The PDK used here is ASAP7 with modified .lib files: the timing, capacitance and power values were changed, while the .lef, .gds and wire RC files are unchanged. All results below are for the modified .lib, and differ from what the original PDK gives.

File: src/rtl/la_capture_ctrl.sv
// rtl/la_capture_ctrl.sv - logic-analyser capture controller; LA_TRIG_TIMEOUT_EN adds a forced-trigger timeout
// Synchronises probes, divides the sample tick, waits for a masked level/edge trigger and streams samples to the buffer.

module la_capture_ctrl #(
    parameter int DATA_W = 8,
    parameter int DEPTH  = 49152,
    parameter int DIV_W  = 16,
    parameter int TMO_W  = 24
) (
    input  logic              clk,
    input  logic              resetn,
    input  logic [DATA_W-1:0] probe,
    input  logic              arm,
    input  logic              abort,
    input  logic [DIV_W-1:0]  div,
    input  logic [DATA_W-1:0] trig_mask,
    input  logic [DATA_W-1:0] trig_value,
    input  logic [DATA_W-1:0] trig_edge,
    input  logic [15:0]       capture_len,
    input  logic              buf_full,
`ifdef LA_TRIG_TIMEOUT_EN
    input  logic [TMO_W-1:0]  tmo_limit,
    output logic              timed_out,
`endif
    output logic [DATA_W-1:0] wr_data,
    output logic              wr_en,
    output logic              buf_clear,
    output logic              busy,
    output logic              triggered,
    output logic              done,
    output logic [15:0]       captured
);

    localparam logic [2:0] S_IDLE  = 3'd0;
    localparam logic [2:0] S_CLEAR = 3'd1;
    localparam logic [2:0] S_WAIT  = 3'd2;
    localparam logic [2:0] S_CAPT  = 3'd3;
    localparam logic [2:0] S_DONE  = 3'd4;

    localparam logic [16:0] DEPTH_L = 17'(DEPTH);

    logic [2:0]        r_state;
    logic [DATA_W-1:0] r_sync1;
    logic [DATA_W-1:0] r_sync2;
    logic [DATA_W-1:0] r_cur;
    logic              r_cur_vld;
    logic [DIV_W-1:0]  r_div_cnt;
    logic [DATA_W-1:0] r_wr_data;
    logic              r_wr_en;
    logic              r_triggered;
    logic              r_done;
    logic [15:0]       r_captured;

    logic              w_run;
    logic              w_tick;
    logic              w_hit;
    logic              w_fire;
    logic              w_tmo_hit;
    logic              w_arm_ok;
    logic [DATA_W-1:0] w_lvl_ok;
    logic [DATA_W-1:0] w_edge_ok;
    logic [DATA_W-1:0] w_bit_ok;
    logic [15:0]       w_eff_len;
    logic [15:0]       w_cap_next;

    assign w_run  = (r_state == S_WAIT) || (r_state == S_CAPT);
    assign w_tick = w_run && (r_div_cnt == div);

    // Trigger is evaluated on the sample being taken this tick (r_sync2) against the previous one (r_cur).
    assign w_lvl_ok  = ~(r_sync2 ^ trig_value);
    assign w_edge_ok = w_lvl_ok & (r_cur ^ r_sync2) & {DATA_W{r_cur_vld}};
    assign w_bit_ok  = (trig_edge & w_edge_ok) | (~trig_edge & w_lvl_ok);
    assign w_hit     = &(w_bit_ok | ~trig_mask);
    assign w_fire    = w_hit || w_tmo_hit;

    assign w_eff_len  = (capture_len == 16'd0 || {1'b0, capture_len} > DEPTH_L) ? DEPTH_L[15:0] : capture_len;
    assign w_cap_next = r_captured + 16'd1;
    assign w_arm_ok   = arm && !abort && ((r_state == S_IDLE) || (r_state == S_DONE));

`ifdef LA_TRIG_TIMEOUT_EN
    logic [TMO_W-1:0] r_tmo_cnt;
    logic             r_timed_out;

    assign w_tmo_hit = (r_state == S_WAIT) && w_tick && (tmo_limit != '0)
                       && (r_tmo_cnt + TMO_W'(1) == tmo_limit);
    assign timed_out = r_timed_out;

    always_ff @(posedge clk or negedge resetn) begin
        if (!resetn) begin
            r_tmo_cnt   <= '0;
            r_timed_out <= 1'b0;
        end else if (w_arm_ok) begin
            r_tmo_cnt   <= '0;
            r_timed_out <= 1'b0;
        end else if (!abort && (r_state == S_WAIT) && w_tick) begin
            r_tmo_cnt <= r_tmo_cnt + TMO_W'(1);
            if (w_tmo_hit && !w_hit) begin
                r_timed_out <= 1'b1;
            end
        end
    end
`else
    // A zero-width timeout counter is impossible, so this is constant low.
    assign w_tmo_hit = (TMO_W < 1);
`endif

    always_ff @(posedge clk or negedge resetn) begin
        if (!resetn) begin
            r_state     <= S_IDLE;
            r_sync1     <= '0;
            r_sync2     <= '0;
            r_cur       <= '0;
            r_cur_vld   <= 1'b0;
            r_div_cnt   <= '0;
            r_wr_data   <= '0;
            r_wr_en     <= 1'b0;
            r_triggered <= 1'b0;
            r_done      <= 1'b0;
            r_captured  <= '0;
        end else begin
            r_sync1 <= probe;
            r_sync2 <= r_sync1;
            r_wr_en <= 1'b0;

            if (w_run && !w_tick && !abort) begin
                r_div_cnt <= r_div_cnt + DIV_W'(1);
            end else begin
                r_div_cnt <= '0;
            end

            if (w_tick) begin
                r_cur     <= r_sync2;
                r_cur_vld <= 1'b1;
            end

            if (abort) begin
                r_state <= S_IDLE;
            end else begin
                case (r_state)
                    S_IDLE, S_DONE: begin
                        if (arm) begin
                            r_state     <= S_CLEAR;
                            r_done      <= 1'b0;
                            r_triggered <= 1'b0;
                            r_captured  <= '0;
                            r_cur_vld   <= 1'b0;
                        end
                    end
                    S_CLEAR: begin
                        r_state <= S_WAIT;
                    end
                    S_WAIT: begin
                        if (w_tick && w_fire) begin
                            r_triggered <= 1'b1;
                            r_wr_en     <= 1'b1;
                            r_wr_data   <= r_sync2;
                            r_captured  <= 16'd1;
                            if (w_eff_len == 16'd1) begin
                                r_state <= S_DONE;
                                r_done  <= 1'b1;
                            end else begin
                                r_state <= S_CAPT;
                            end
                        end
                    end
                    S_CAPT: begin
                        if (buf_full) begin
                            r_state <= S_DONE;
                            r_done  <= 1'b1;
                        end else if (w_tick) begin
                            r_wr_en    <= 1'b1;
                            r_wr_data  <= r_sync2;
                            r_captured <= w_cap_next;
                            if (w_cap_next == w_eff_len) begin
                                r_state <= S_DONE;
                                r_done  <= 1'b1;
                            end
                        end
                    end
                    default: begin
                        r_state <= S_IDLE;
                    end
                endcase
            end
        end
    end

    assign wr_data   = r_wr_data;
    assign wr_en     = r_wr_en;
    assign buf_clear = (r_state == S_CLEAR);
    assign busy      = (r_state == S_CLEAR) || w_run;
    assign triggered = r_triggered;
    assign done      = r_done;
    assign captured  = r_captured;

endmodule
File: config.mk
export PLATFORM = asap7
export DESIGN_NAME = la_capture_ctrl
export DESIGN_NICKNAME = d
export VERILOG_FILES = /design/src/rtl/la_capture_ctrl.sv
export SDC_FILE = /design/constraint.sdc
export NUM_CORES = 1
export LEC_CHECK = 0
export BUFFER_PORTS_ARGS = -buffer_cell BUFx2_ASAP7_75t_R
export CORE_MARGIN = 1
export CORE_UTILIZATION = 50
export CORNER = TC
export CTS_CLUSTER_SIZE = 10
export DETAILED_ROUTE_END_ITERATION = 8
export GPL_TIMING_DRIVEN = 0
export PLACE_DENSITY = 0.85
export SYNTH_ARGS = -nofsm -noshare
export SYNTH_HDL_FRONTEND = slang
export SYNTH_SLANG_ARGS = --single-unit
export TC_NLDM_LIB_FILES = /design/modified/asap7sc7p5t_AO_RVT_TT_nldm_211120.lib /design/modified/asap7sc7p5t_INVBUF_RVT_TT_nldm_220122.lib /design/modified/asap7sc7p5t_OA_RVT_TT_nldm_211120.lib /design/modified/asap7sc7p5t_SIMPLE_RVT_TT_nldm_211120.lib /design/modified/asap7sc7p5t_SEQ_RVT_TT_nldm_220123.lib
export TNS_END_PERCENT = 10
File: constraint.sdc
# times in ps, capacitances in fF
create_clock -name clk -period 315 [get_ports clk]
set_input_delay 15.75 -clock clk [delete_from_list [all_inputs] [get_ports clk]]
set_output_delay 15.75 -clock clk [all_outputs]
set_load 3 [all_outputs]
File: asap7_excerpts/config.mk
# Excerpt of asap7/config.mk
# A value set with ?= is a default, which the design's own settings replace.
export DONT_USE_CELLS          = *x1p*_ASAP7* *xp*_ASAP7*
export DONT_USE_CELLS          += SDF* ICG*
export IO_PLACER_H             ?= M4
export IO_PLACER_V             ?= M5
export MIN_ROUTING_LAYER       ?= M2
export MIN_CLK_ROUTING_LAYER   ?= M4
export MAX_ROUTING_LAYER       ?= M7
File: asap7_excerpts/tech.lef
# Excerpt of asap7/lef/asap7_tech_1x_201209.lef
LAYER M2
  TYPE ROUTING ;
  DIRECTION HORIZONTAL ;
  WIDTH 0.018 ;
  PITCH 0.045 0.036 ;
END M2
LAYER M3
  TYPE ROUTING ;
  DIRECTION VERTICAL ;
  PITCH 0.036 ;
  WIDTH 0.018 ;
END M3
LAYER M4
  TYPE ROUTING ;
  DIRECTION HORIZONTAL ;
  PITCH 0.048 ;
  WIDTH 0.024 ;
END M4
LAYER M5
  TYPE ROUTING ;
  DIRECTION VERTICAL ;
  PITCH 0.048 ;
  WIDTH 0.024 ;
END M5
LAYER M6
  TYPE ROUTING ;
  DIRECTION HORIZONTAL ;
  PITCH 0.064 ;
  WIDTH 0.032 ;
END M6
LAYER M7
  TYPE ROUTING ;
  DIRECTION VERTICAL ;
  PITCH 0.064 ;
  WIDTH 0.032 ;
  TYPE ROUTING ;
  DIRECTION VERTICAL ;
END M7
# Excerpt of asap7/lef/asap7sc7p5t_28_R_1x_220121a.lef
SITE asap7sc7p5t
  CLASS CORE ;
  SIZE 0.054 BY 0.270 ;
END asap7sc7p5t
File: asap7_excerpts/setRC.tcl
# Excerpt of asap7/setRC.tcl
# Resistance in kohm and capacitance in fF, per um of wire. Final timing uses extracted values instead.
set_layer_rc -layer M2 -resistance 4.62311E-02 -capacitance 1.84542E-01
set_layer_rc -layer M3 -resistance 3.63251E-02 -capacitance 1.53955E-01
set_layer_rc -layer M4 -resistance 2.03083E-02 -capacitance 1.89434E-01
set_layer_rc -layer M5 -resistance 1.93005E-02 -capacitance 1.71593E-01
set_layer_rc -layer M6 -resistance 1.18619E-02 -capacitance 1.76146E-01
set_layer_rc -layer M7 -resistance 1.25311E-02 -capacitance 1.47030E-01
set_wire_rc -signal -resistance 3.23151E-02 -capacitance 1.73323E-01
set_wire_rc -clock -resistance 5.13971E-02 -capacitance 1.44549E-01
File: asap7_excerpts/modified/cells.lib
/* modified .lib: these are not the original PDK's values */
/* An excerpt, not the whole library; the values are the modified ones that the flow read. It holds,
   for a selection of cell families, the type with the most total area after synthesis. Some cells
   of the worst setup path after synthesis are included. Delay tables are given for some arcs of
   that path, cut to the rows and columns near its slews and loads. Of an arc's conditions, only
   those that set its delay on the path are kept. The other tables are samples, cut to their first
   index points. Units and nominal conditions, the same in each file, are given once. Everything
   else is left out. */
/* /design/modified/asap7sc7p5t_AO_RVT_TT_nldm_211120.lib (modified) */
library (asap7sc7p5t_AO_RVT_TT_nldm_211120) {
  delay_model : table_lookup;
  capacitive_load_unit (1,ff);
  leakage_power_unit : "1pW";
  time_unit : "1ps";
  voltage_unit : "1V";
  nom_voltage : 0.7;
  lu_table_template (delay_template_7x7_x1) {
    variable_1 : input_net_transition;
    variable_2 : total_output_net_capacitance;
  }
  cell (AO21x1_ASAP7_75t_R) {
    area : 0.08748;
    leakage_power () {
      value : 169.866;
    }
    pin (Y) {
      direction : output;
      function : "(A1 * A2) + (B)";
      timing () {
        related_pin : "A1";
        timing_sense : positive_unate;
        timing_type : combinational;
        cell_rise (delay_template_7x7_x1) {
          index_1 ("5, 10, 20");
          index_2 ("0.72, 1.44, 2.88");
          values ( \
            "9.42396, 11.2736, 14.6347", \
            "10.0502, 11.8989, 15.2569", \
            "11.2004, 13.0511, 16.416" \
          );
        }
      }
    }
    pin (A1) {
      direction : input;
      capacitance : 0.517103;
    }
    pin (A2) {
      direction : input;
      capacitance : 0.530119;
    }
    pin (B) {
      direction : input;
      capacitance : 0.530785;
    }
  }
}
/* /design/modified/asap7sc7p5t_INVBUF_RVT_TT_nldm_220122.lib (modified) */
library (asap7sc7p5t_INVBUF_RVT_TT_nldm_211120) {
  lu_table_template (delay_template_7x7_x1) {
    variable_1 : input_net_transition;
    variable_2 : total_output_net_capacitance;
  }
  cell (BUFx2_ASAP7_75t_R) {
    area : 0.0729;
    leakage_power () {
      value : 118.691;
    }
    pin (Y) {
      direction : output;
      function : "A";
    }
    pin (A) {
      direction : input;
      capacitance : 0.609078;
    }
  }
  cell (BUFx3_ASAP7_75t_R) {
    area : 0.08748;
    pin (Y) {
      direction : output;
      function : "A";
      timing () {
        related_pin : "A";
        timing_sense : positive_unate;
        timing_type : combinational;
        cell_fall (delay_template_7x7_x1) {
          index_1 ("20, 40, 80");
          index_2 ("2.88, 5.76, 11.52");
          values ( \
            "19.3891, 22.3782, 27.5809", \
            "24.4461, 27.5343, 32.8922", \
            "31.4461, 34.7145, 40.2557" \
          );
        }
      }
    }
    pin (A) {
      direction : input;
      capacitance : 0.717733;
    }
  }
  cell (INVx1_ASAP7_75t_R) {
    area : 0.04374;
    leakage_power () {
      value : 59.8558;
    }
    pin (Y) {
      direction : output;
      function : "!A";
      timing () {
        related_pin : "A";
        timing_sense : negative_unate;
        timing_type : combinational;
        cell_rise (delay_template_7x7_x1) {
          index_1 ("5, 10");
          index_2 ("0.72, 1.44, 2.88");
          values ( \
            "3.45357, 4.92063, 7.78775", \
            "4.34968, 5.80795, 8.65645" \
          );
        }
      }
    }
    pin (A) {
      direction : input;
      capacitance : 0.477345;
    }
  }
}
/* /design/modified/asap7sc7p5t_OA_RVT_TT_nldm_211120.lib (modified) */
library (asap7sc7p5t_OA_RVT_TT_nldm_211120) {
  lu_table_template (delay_template_7x7_x1) {
    variable_1 : input_net_transition;
    variable_2 : total_output_net_capacitance;
  }
  power_lut_template (power_template_7x7_x1) {
    variable_1 : input_transition_time;
    variable_2 : total_output_net_capacitance;
  }
  cell (OA21x2_ASAP7_75t_R) {
    area : 0.10206;
    leakage_power () {
      value : 213.386;
    }
    pin (Y) {
      direction : output;
      function : "(A1 * B) + (A2 * B)";
      timing () {
        related_pin : "A2";
        timing_sense : positive_unate;
        timing_type : combinational;
        cell_fall (delay_template_7x7_x1) {
          index_1 ("5, 10");
          index_2 ("1.44, 2.88, 5.76");
          values ( \
            "19.4747, 22.3064, 27.0133", \
            "20.5925, 23.4334, 28.1286" \
          );
        }
      }
      timing () {
        related_pin : "B";
        timing_sense : positive_unate;
        timing_type : combinational;
        when : "(A1 * !A2)";
        cell_rise (delay_template_7x7_x1) {
          index_1 ("10, 20");
          index_2 ("1.44, 2.88, 5.76");
          values ( \
            "18.8138, 21.8281, 27.0703", \
            "20.6906, 23.7, 28.9328" \
          );
        }
      }
      internal_power () {
        related_pin : "B";
        when : "(!A1 * A2)";
        rise_power (power_template_7x7_x1) {
          index_1 ("5, 10, 20");
          index_2 ("1.44, 2.88");
          values ( \
            "0.197377, 0.206915", \
            "0.193169, 0.20242", \
            "0.188414, 0.192696" \
          );
        }
      }
    }
    pin (A1) {
      direction : input;
      capacitance : 0.515856;
    }
    pin (A2) {
      direction : input;
      capacitance : 0.543949;
    }
    pin (B) {
      direction : input;
      capacitance : 0.532568;
    }
  }
  cell (OA31x2_ASAP7_75t_R) {
    area : 0.2187;
    pin (Y) {
      direction : output;
      function : "(A1 * B1) + (A2 * B1) + (A3 * B1)";
      timing () {
        related_pin : "A2";
        timing_sense : positive_unate;
        timing_type : combinational;
        cell_fall (delay_template_7x7_x1) {
          index_1 ("10, 20");
          index_2 ("1.44, 2.88");
          values ( \
            "20.6173, 23.5176", \
            "22.6194, 25.5147" \
          );
        }
      }
    }
    pin (A1) {
      direction : input;
      capacitance : 0.820033;
    }
    pin (A2) {
      direction : input;
      capacitance : 0.824275;
    }
    pin (A3) {
      direction : input;
      capacitance : 0.989185;
    }
    pin (B1) {
      direction : input;
      capacitance : 0.466674;
    }
  }
}
/* /design/modified/asap7sc7p5t_SIMPLE_RVT_TT_nldm_211120.lib (modified) */
library (asap7sc7p5t_SIMPLE_RVT_TT_nldm_211120) {
  lu_table_template (delay_template_7x7_x1) {
    variable_1 : input_net_transition;
    variable_2 : total_output_net_capacitance;
  }
  power_lut_template (power_template_7x7_x1) {
    variable_1 : input_transition_time;
    variable_2 : total_output_net_capacitance;
  }
  cell (AND3x1_ASAP7_75t_R) {
    area : 0.08748;
    leakage_power () {
      value : 115.874;
    }
    pin (Y) {
      direction : output;
      function : "(A * B * C)";
      timing () {
        related_pin : "A";
        timing_sense : positive_unate;
        timing_type : combinational;
        cell_rise (delay_template_7x7_x1) {
          index_1 ("5, 10, 20");
          index_2 ("0.72, 1.44");
          values ( \
            "12.7039, 14.8976", \
            "13.4554, 15.6766", \
            "15.1178, 17.2751" \
          );
        }
      }
    }
    pin (A) {
      direction : input;
      capacitance : 0.489497;
    }
    pin (B) {
      direction : input;
      capacitance : 0.459002;
    }
    pin (C) {
      direction : input;
      capacitance : 0.458401;
    }
  }
  cell (NAND2x1_ASAP7_75t_R) {
    area : 0.08748;
    leakage_power () {
      value : 127.73;
    }
    pin (Y) {
      direction : output;
      function : "(!A) + (!B)";
      timing () {
        related_pin : "B";
        timing_sense : negative_unate;
        timing_type : combinational;
        cell_rise (delay_template_7x7_x1) {
          index_1 ("10, 20");
          index_2 ("0.72, 1.44");
          values ( \
            "9.6539, 12.5102", \
            "12.643, 15.9409" \
          );
        }
      }
    }
    pin (A) {
      direction : input;
      capacitance : 0.752539;
    }
    pin (B) {
      direction : input;
      capacitance : 0.752652;
    }
  }
  cell (NOR2x1_ASAP7_75t_R) {
    area : 0.08748;
    leakage_power () {
      value : 142.789;
    }
    pin (Y) {
      direction : output;
      function : "(!A * !B)";
      timing () {
        related_pin : "A";
        timing_sense : negative_unate;
        timing_type : combinational;
        cell_rise (delay_template_7x7_x1) {
          index_1 ("5, 10, 20");
          index_2 ("0.72, 1.44, 2.88");
          values ( \
            "8.07165, 10.5117, 15.3186", \
            "9.37932, 11.8386, 16.6705", \
            "11.4555, 14.1921, 19.0499" \
          );
        }
      }
    }
    pin (A) {
      direction : input;
      capacitance : 0.961306;
    }
    pin (B) {
      direction : input;
      capacitance : 0.976493;
    }
  }
  cell (OR3x1_ASAP7_75t_R) {
    area : 0.08748;
    leakage_power () {
      value : 152.131;
    }
    pin (Y) {
      direction : output;
      function : "(A) + (B) + (C)";
    }
    pin (A) {
      direction : input;
      capacitance : 0.644745;
    }
    pin (B) {
      direction : input;
      capacitance : 0.602838;
    }
    pin (C) {
      direction : input;
      capacitance : 0.603149;
    }
  }
  cell (OR4x1_ASAP7_75t_R) {
    area : 0.10206;
    pin (Y) {
      direction : output;
      function : "(A) + (B) + (C) + (D)";
      timing () {
        related_pin : "A";
        timing_sense : positive_unate;
        timing_type : combinational;
        cell_fall (delay_template_7x7_x1) {
          index_1 ("10, 20, 40");
          index_2 ("0.72, 1.44");
          values ( \
            "25.3846, 28.559", \
            "27.2022, 30.3836", \
            "31.6736, 34.8325" \
          );
        }
      }
    }
    pin (A) {
      direction : input;
      capacitance : 0.649831;
    }
    pin (B) {
      direction : input;
      capacitance : 0.601522;
    }
    pin (C) {
      direction : input;
      capacitance : 0.597077;
    }
    pin (D) {
      direction : input;
      capacitance : 0.618283;
    }
  }
  cell (TIEHIx1_ASAP7_75t_R) {
    area : 0.04374;
    leakage_power () {
      value : 0.780381;
    }
    pin (H) {
      direction : output;
      function : "1";
    }
  }
  cell (XNOR2x2_ASAP7_75t_R) {
    area : 0.16038;
    leakage_power () {
      value : 404.478;
    }
    pin (Y) {
      direction : output;
      function : "(A * B) + (!A * !B)";
      timing () {
        related_pin : "A";
        timing_sense : positive_unate;
        timing_type : combinational;
        when : "B";
        cell_rise (delay_template_7x7_x1) {
          index_1 ("5, 10");
          index_2 ("1.44, 2.88");
          values ( \
            "14.3002, 16.7136", \
            "15.0542, 17.4673" \
          );
        }
      }
      internal_power () {
        related_pin : "B";
        when : "!A";
        rise_power (power_template_7x7_x1) {
          index_1 ("5, 10, 20");
          index_2 ("1.44, 2.88");
          values ( \
            "0.773712, 0.786096", \
            "0.767457, 0.779327", \
            "0.758245, 0.770116" \
          );
        }
      }
    }
    pin (A) {
      direction : input;
      capacitance : 0.885116;
    }
    pin (B) {
      direction : input;
      capacitance : 0.855717;
    }
  }
}
/* /design/modified/asap7sc7p5t_SEQ_RVT_TT_nldm_220123.lib (modified) */
library (asap7sc7p5t_SEQ_RVT_TT_nldm_220123) {
  lu_table_template (delay_template_7x7) {
    variable_1 : input_net_transition;
    variable_2 : total_output_net_capacitance;
  }
  power_lut_template (passive_power_template_7x1) {
    variable_1 : input_transition_time;
  }
  cell (DFFASRHQNx1_ASAP7_75t_R) {
    area : 0.37908;
    leakage_power () {
      value : 323.182;
    }
    pin (QN) {
      direction : output;
      function : "IQN";
      timing () {
        related_pin : "CLK";
        timing_sense : non_unate;
        timing_type : rising_edge;
        cell_fall (delay_template_7x7) {
          index_1 ("5, 10");
          index_2 ("2.88, 5.76");
          values ( \
            "49.7399, 59.6775", \
            "51.0196, 60.9571" \
          );
        }
      }
    }
    pin (CLK) {
      direction : input;
      capacitance : 0.495302;
      internal_power () {
        when : "(!D * !RESETN * !SETN * !QN)";
        rise_power (passive_power_template_7x1) {
          index_1 ("5, 10, 20");
          values ( \
            "0.242983, 0.240338, 0.235897" \
          );
        }
      }
    }
    pin (D) {
      direction : input;
      capacitance : 0.600997;
    }
    pin (RESETN) {
      direction : input;
      capacitance : 0.791575;
    }
    pin (SETN) {
      direction : input;
      capacitance : 1.15501;
    }
    ff (IQN,IQNN) {
      clear : "!SETN";
      clocked_on : "CLK";
      next_state : "!D";
      preset : "!RESETN";
    }
  }
}
The following results are with the modified .lib, not the original.
* Word-level counts from Yosys, hierarchy flattened
Index checks and enable logic that the tools add are counted.
Storage, ports and cells: register bits after elaboration 71, input port bits 69, output and inout port bits 29, logic and storage cells 102
Cells by class: add/sub/neg operators 2, order comparisons 1, equal/unequal tests 18, multiplexer cells 37, bitwise logic cells 12, reductions and logical operators 21
Operators by type and width (count):
- 2-to-1 mux 16 bit | 6
- case mux 16 bit (3 select lines) | 1
- adder 16 x 1 -> 16 bit, second input constant | 2
- AND 8 bit | 4
- equality test 16 bit | 2
- 2-to-1 mux 8 bit | 3
- inverter 8 bit | 3
- 2-to-1 mux 3 bit | 7
- equality test 16 x 1 -> 1 bit, second input constant | 1
- > comparator 16 bit, second input constant | 1
- logical NOT 16 bit | 1
- OR 8 bit | 2
- case mux 8 bit (2 select lines) | 1
- XOR 8 bit | 2
- 2-to-1 mux 1 bit | 15
- case mux 3 bit (4 select lines) | 1
- AND reduction 4 bit | 2
- AND reduction 8 bit | 1
- AND reduction 7 bit | 1
- equality test 3 x 2 -> 1 bit, second input constant | 2
- inequality test 2 bit, second input constant | 3
- inequality test 3 x 2 -> 1 bit, second input constant | 2
- inequality test 3 bit, second input constant | 2
- AND reduction 6 bit | 1
- other kinds (16) | 25

* Depth between registers and ports, before layout
depth after elaboration 12, gate-level depth with buffers 11, mapped depth without buffers 8

* Worst setup path after synthesis
Ideal clock, no wire load.
path kind register to register, start point register r_cur_vld, end point register r_captured[0], in the netlist captured[0], library setup time 13.7 ps, arrival time 296.9 ps, path slack 4.4 ps, stages on the path, launching flop included 11, buffers on the path 2, clock period less this slack 310.6 ps, cell sequence DFFASRHQNx1 > BUFx6f > OA21x2 > OR3x1 > OA211x2 > OR4x1 > OA31x2 > OR5x1 > BUFx3 > NAND2x1 > OA21x2
Between the ends: longest elaborated chain between the ends 8
RTL lines:
- start: declaration | line 46 | logic r_cur_vld;
- start signal: assignment | line 113 | r_cur_vld <= 1'b0;
- start signal: assignment | line 133 | r_cur_vld <= 1'b1;
- start signal: assignment | line 146 | r_cur_vld <= 1'b0;
- AND 8 bit | line 71 | assign w_edge_ok = w_lvl_ok & (r_cur ^ r_sync2) & {DATA_W{r_cur_vld}};
- AND 8 bit | line 72 | assign w_bit_ok = (trig_edge & w_edge_ok) | (~trig_edge & w_lvl_ok);
- OR 8 bit | line 72
- OR 8 bit | line 73 | assign w_hit = &(w_bit_ok | ~trig_mask);
- AND reduction 8 bit | line 73
- logical AND 1 bit | line 153 | if (w_tick && w_fire) begin
- inequality test 2 x 1 -> 1 bit (no source line)
- AND reduction 6 bit (no source line)
- end signal: assignment | line 173 | r_captured <= w_cap_next;
- end: declaration | line 52 | logic [15:0] r_captured;
Every way passes these cells. A chain may end at the register's enable or synchronous reset.

* Final worst setup path
start point register r_cur_vld, end point register r_captured[14], in the netlist captured[14]
The elaborated chain is that of the path after synthesis.

* Use of the excerpt's cells after synthesis
Cells by type:
- DFFASRHQNx1 | count 71, total area 26.915 µm²
- XNOR2x2 | count 35, total area 5.613 µm²
- OA21x2 | count 40, total area 4.082 µm²
- NAND2x1 | count 45, total area 3.937 µm²
- INVx1 | count 69, total area 3.018 µm²
- AND3x1 | count 25, total area 2.187 µm²
- OR3x1 | count 25, total area 2.187 µm²
- NOR2x1 | count 20, total area 1.750 µm²
- OR4x1 | count 15, total area 1.531 µm²
- AO21x1 | count 17, total area 1.487 µm²
- OA31x2 | count 5, total area 1.094 µm²
- BUFx2 | count 10, total area 0.729 µm²
- BUFx3 | count 3, total area 0.262 µm²
- TIEHIx1 | count 1, total area 0.044 µm²
- types not in the excerpt (20) | count 96, total area 11.256 µm²
- total | count 477, total area 66.091 µm²

* Slew, load and delay along the worst setup path after synthesis
Ideal clock, no wire load.
Launch: path kind register to register, clock arrival at the launching flip-flop 0.0 ps
Arc by arc:
- DFFASRHQNx1 | pins CLK -> QN, edges rise -> fall, input slew 0.0 ps, fanout 8, output load 5.18 fF, cell delay 56.4 ps
- BUFx6f | pins A -> Y, edges fall -> fall, input slew 39.0 ps, fanout 10, output load 5.93 fF, cell delay 23.5 ps
- OA21x2 | pins A2 -> Y, edges fall -> fall, input slew 10.0 ps, fanout 1, output load 0.60 fF, cell delay 18.9 ps
- OR3x1 | pins C -> Y, edges fall -> fall, input slew 7.1 ps, fanout 1, output load 0.37 fF, cell delay 20.8 ps
- OA211x2 | pins C -> Y, edges fall -> fall, input slew 7.5 ps, fanout 1, output load 0.65 fF, cell delay 29.2 ps
- OR4x1 | pins A -> Y, edges fall -> fall, input slew 10.5 ps, fanout 2, output load 1.42 fF, cell delay 28.6 ps
- OA31x2 | pins A2 -> Y, edges fall -> fall, input slew 14.9 ps, fanout 3, output load 1.68 fF, cell delay 22.1 ps
- OR5x1 | pins C -> Y, edges fall -> fall, input slew 11.6 ps, fanout 4, output load 2.82 fF, cell delay 43.6 ps
- BUFx3 | pins A -> Y, edges fall -> fall, input slew 24.3 ps, fanout 10, output load 7.49 fF, cell delay 25.1 ps
- NAND2x1 | pins B -> Y, edges fall -> rise, input slew 17.2 ps, fanout 1, output load 0.53 fF, cell delay 11.0 ps
- OA21x2 | pins B -> Y, edges rise -> rise, input slew 13.6 ps, fanout 1, output load 0.60 fF, cell delay 17.7 ps
End of the path: arrival time 296.9 ps, data required time 301.3 ps, path slack 4.4 ps

The following results are with the modified .lib, not the original.
==> metrics <==
Port Buffers 97; Initial DRC Count 129; first-pass GRT wire length 2.21 mm; slew margin rel. 78.7%; Slew Limit Fails 0; setup slack after layout -2.00 ps; Max IR drop VDD 3470 uV; #FFs+latches synth 71; CTS root buf BUFx4; Die Y 13.5 um; CP endpoint kind flip-flop; ys async rst share 100%; Yosys warning total 1; DR WL M3 678 um; pre-CTS setup slack -15.9 ps; Area contributors post-synth DFFASRHQNx1 (41%), XNOR2x2 (8.5%), OA21x2 (6.2%), NAND2x1 (6.0%), INVx1 (4.6%); CTS tree built; R2R setup slack -2 ps; status finished with violations; largest net degree at the start of global routing 72; share of cells above drive strength 1 43.2%; crit path kind flip-flop to flip-flop; clk_skew 4.05 ps; via count 5139; drt drc 0; unrepaired setup endpoints after global routing yes; Mapped Area 66.1 um2; DR pass1 iterations 4; GPL Wtd Cong 0.600; library cells used by synthesis 34; setup TNS -15.0 ps; WHS Endpoint r_sync1[4]; Initial Utilization 50.9%; share of the synthesized area in the top cell type 40.7%; Skew-Pair Late Insertion Delay 53 ps; WL/cell 1.75 um; Post-Syn Instances 477; row cnt 42; data arrival time of the worst path 356 ps; final period utilization 101%; total track usage 9.41%; R2R Path Start r_cur_vld; WP data required 354 ps; Die Footprint 182 um2; Hold Crit Class input pin to flip-flop; Routed Antenna Nets 0; Die Wd 13.5 um; Cell Pwr Density 9410 nW/um2; FMAX 3.15 GHz; Hold Path Origin probe[4]; worst reg-to-reg path cell count 11; violated checks negative setup slack; CTS max path bufs 2; Area Growth Syn to Fin 29.4%; startpoint types flip-flop; largest area contributor in the netlist DFFASRHQNx1; most frequent cell after synthesis DFFASRHQNx1; via density per instance 6.56; Antenna diodes 0; Tot Pwr 0.805 mW; Slew @ Worst Pin 68.3 ps; crit path time final 317 ps; Core Area 130 um2; Top Ports 98; Post-layout nets 763; r2r endpoint captured[14]; synthesized area per cell 0.139 um2; Post-synth top cells DFFASRHQNx1 (71), INVx1 (69), NAND2x1 (45); GRT overflow 0; hold depth 4; CTS Buf Count 9; WL M2 470 um; Hold Fails Final Rpt 0; top_reg_cell synth DFFASRHQNx1; crit path max fanout 8; DR WL M4 133 um; final setup fails 12; # clock sinks 71; clock slew seen by the registers of the worst setup and hold paths 22 ps; H-tree depth 3; Detail Placement HPWL 1.06 mm; Detailed Route WL 1.37 mm; Max-Cap Viols 0; area post-placement 78.7 um2; vias in the first global route 4915; Finished Cell Area 85.5 um2; sequential fraction of the synthesis area 40.7%; Leak Pwr 79.2 nW
[layer usage]
layer  part of all wire [%]  GRT usage, %
M2                       34          20.7
M3                       50          18.6
M4                      9.7          2.65
M5                      6.2          4.41
M6                        0             0
M7                        0             0
[cell usage in the layout, fill, tap and decap left out]
cell,n
AND2x2,16
AND3x1,25
AND4x1,5
AND5x1,2
AO21x1,17
AO22x1,4
AO22x2,6
AO31x2,1
AO32x1,1
AOI21x1,6
AOI22x1,2
BUFx16f,4
BUFx2,137
BUFx3,8
BUFx4,9
BUFx6f,3
CKINVDCx10,1
CKINVDCx5p33,1
CKINVDCx8,3
DFFASRHQNx1,71
INVx1,69
NAND2x1,44
NAND2x2,1
NOR2x1,20
NOR3x1,4
OA211x2,12
OA21x2,40
OA22x2,1
OA31x2,5
OA33x2,1
OAI21x1,7
OAI22x1,1
OR2x2,9
OR3x1,23
OR3x2,4
OR4x1,15
OR5x1,10
TIEHIx1,71
XNOR2x2,35
XOR2x2,5
[worst max-delay path by stage]
stage	end	start	slack [ps]	cells after the start
after floorplan	captured[0]	r_cur_vld	4	10
after global placement	captured[0]	r_cur_vld	-13	10
after detailed placement	captured[0]	r_cur_vld	-16	10
after CTS	captured[4]	r_cur_vld	-6	11
after global routing	captured[12]	r_cur_vld	-10	11
final	captured[14]	r_cur_vld	-2	11
[report_power, final]
| part | internal (mW) | switching (mW) |
|---|---|---|
| logic | 0.194 | 0.151 |
| clock network | 0.129 | 0.121 |
| registers | 0.192 | 0.0172 |
[critical path, cell delays in order (launching register included)]
cell and delay, ps:
DFFASRHQNx1 43, BUFx3 21, BUFx6f 16, OA21x2 18
OR3x1 20, OA211x2 28, OR4x1 31, OA31x2 23
OR5x1 48, NOR2x1 19, BUFx3 20, AO22x2 13
[logic make-up after synthesis]
kind of cell           Yosys count  share of synthesized area, %
other                            1                        0.0662
flip-flops                      71                          40.7
XOR/XNOR                        40                          9.71
buffers and inverters           83                          6.29
AO/OA/AOI/OAI                  104                          18.2
AND/OR/NAND/NOR                178                          25.0
[state kept, by name, summed over array words and instances (netlist names), 3 cells and up]
| signal | count |
|---|---|
| captured | 16 |
| r_div_cnt | 16 |
| r_cur | 8 |
| r_sync1 | 8 |
| r_sync2 | 8 |
| wr_data | 8 |
| r_state | 3 |
[through the flow]
| stage | std cells | hold WS [ps] | util (%) |
|---|---|---|---|
| 3_5_place_dp | 728 | 20.7 | 60.6 |
| 4_1_cts | 776 | 1.53 | 65.1 |
| 5_1_grt | 783 | 0.280 | 65.9 |
| 3_3_place_gp | 728 | 20.6 | 60.6 |
| 6_report | 783 | 3.70 | 65.9 |
| 2_1_floorplan | 547 | 0.0897 | - |
[what timing repair did]
| item | 4_1_cts | 5_1_grt |
|---|---|---|
| setup endpoints to repair | 20 | 21 |
| gates resized for setup | 8 | 0 |
| pin swaps | 15 | 7 |
| gates cloned | 1 | 0 |
| setup buffers | 4 | 1 |
| hold buffers | 28 | 4 |
| hold endpoints to repair | 19 | 35 |
[cell type report]
cell class	instances	area [um2]
Clock inverter	5	1.63
Tie cell	71	3.11
Multi-Input combinational cell	322	35.1
Sequential cell	71	26.9
Fill cell	623	44.3
Timing Repair Buffer	137	10.6
Tap cell	84	2.45
Buffer	13	1.14
Clock buffer	11	1.56
Inverter	69	3.02
No activity file was read; power rests on OpenSTA's default activity.
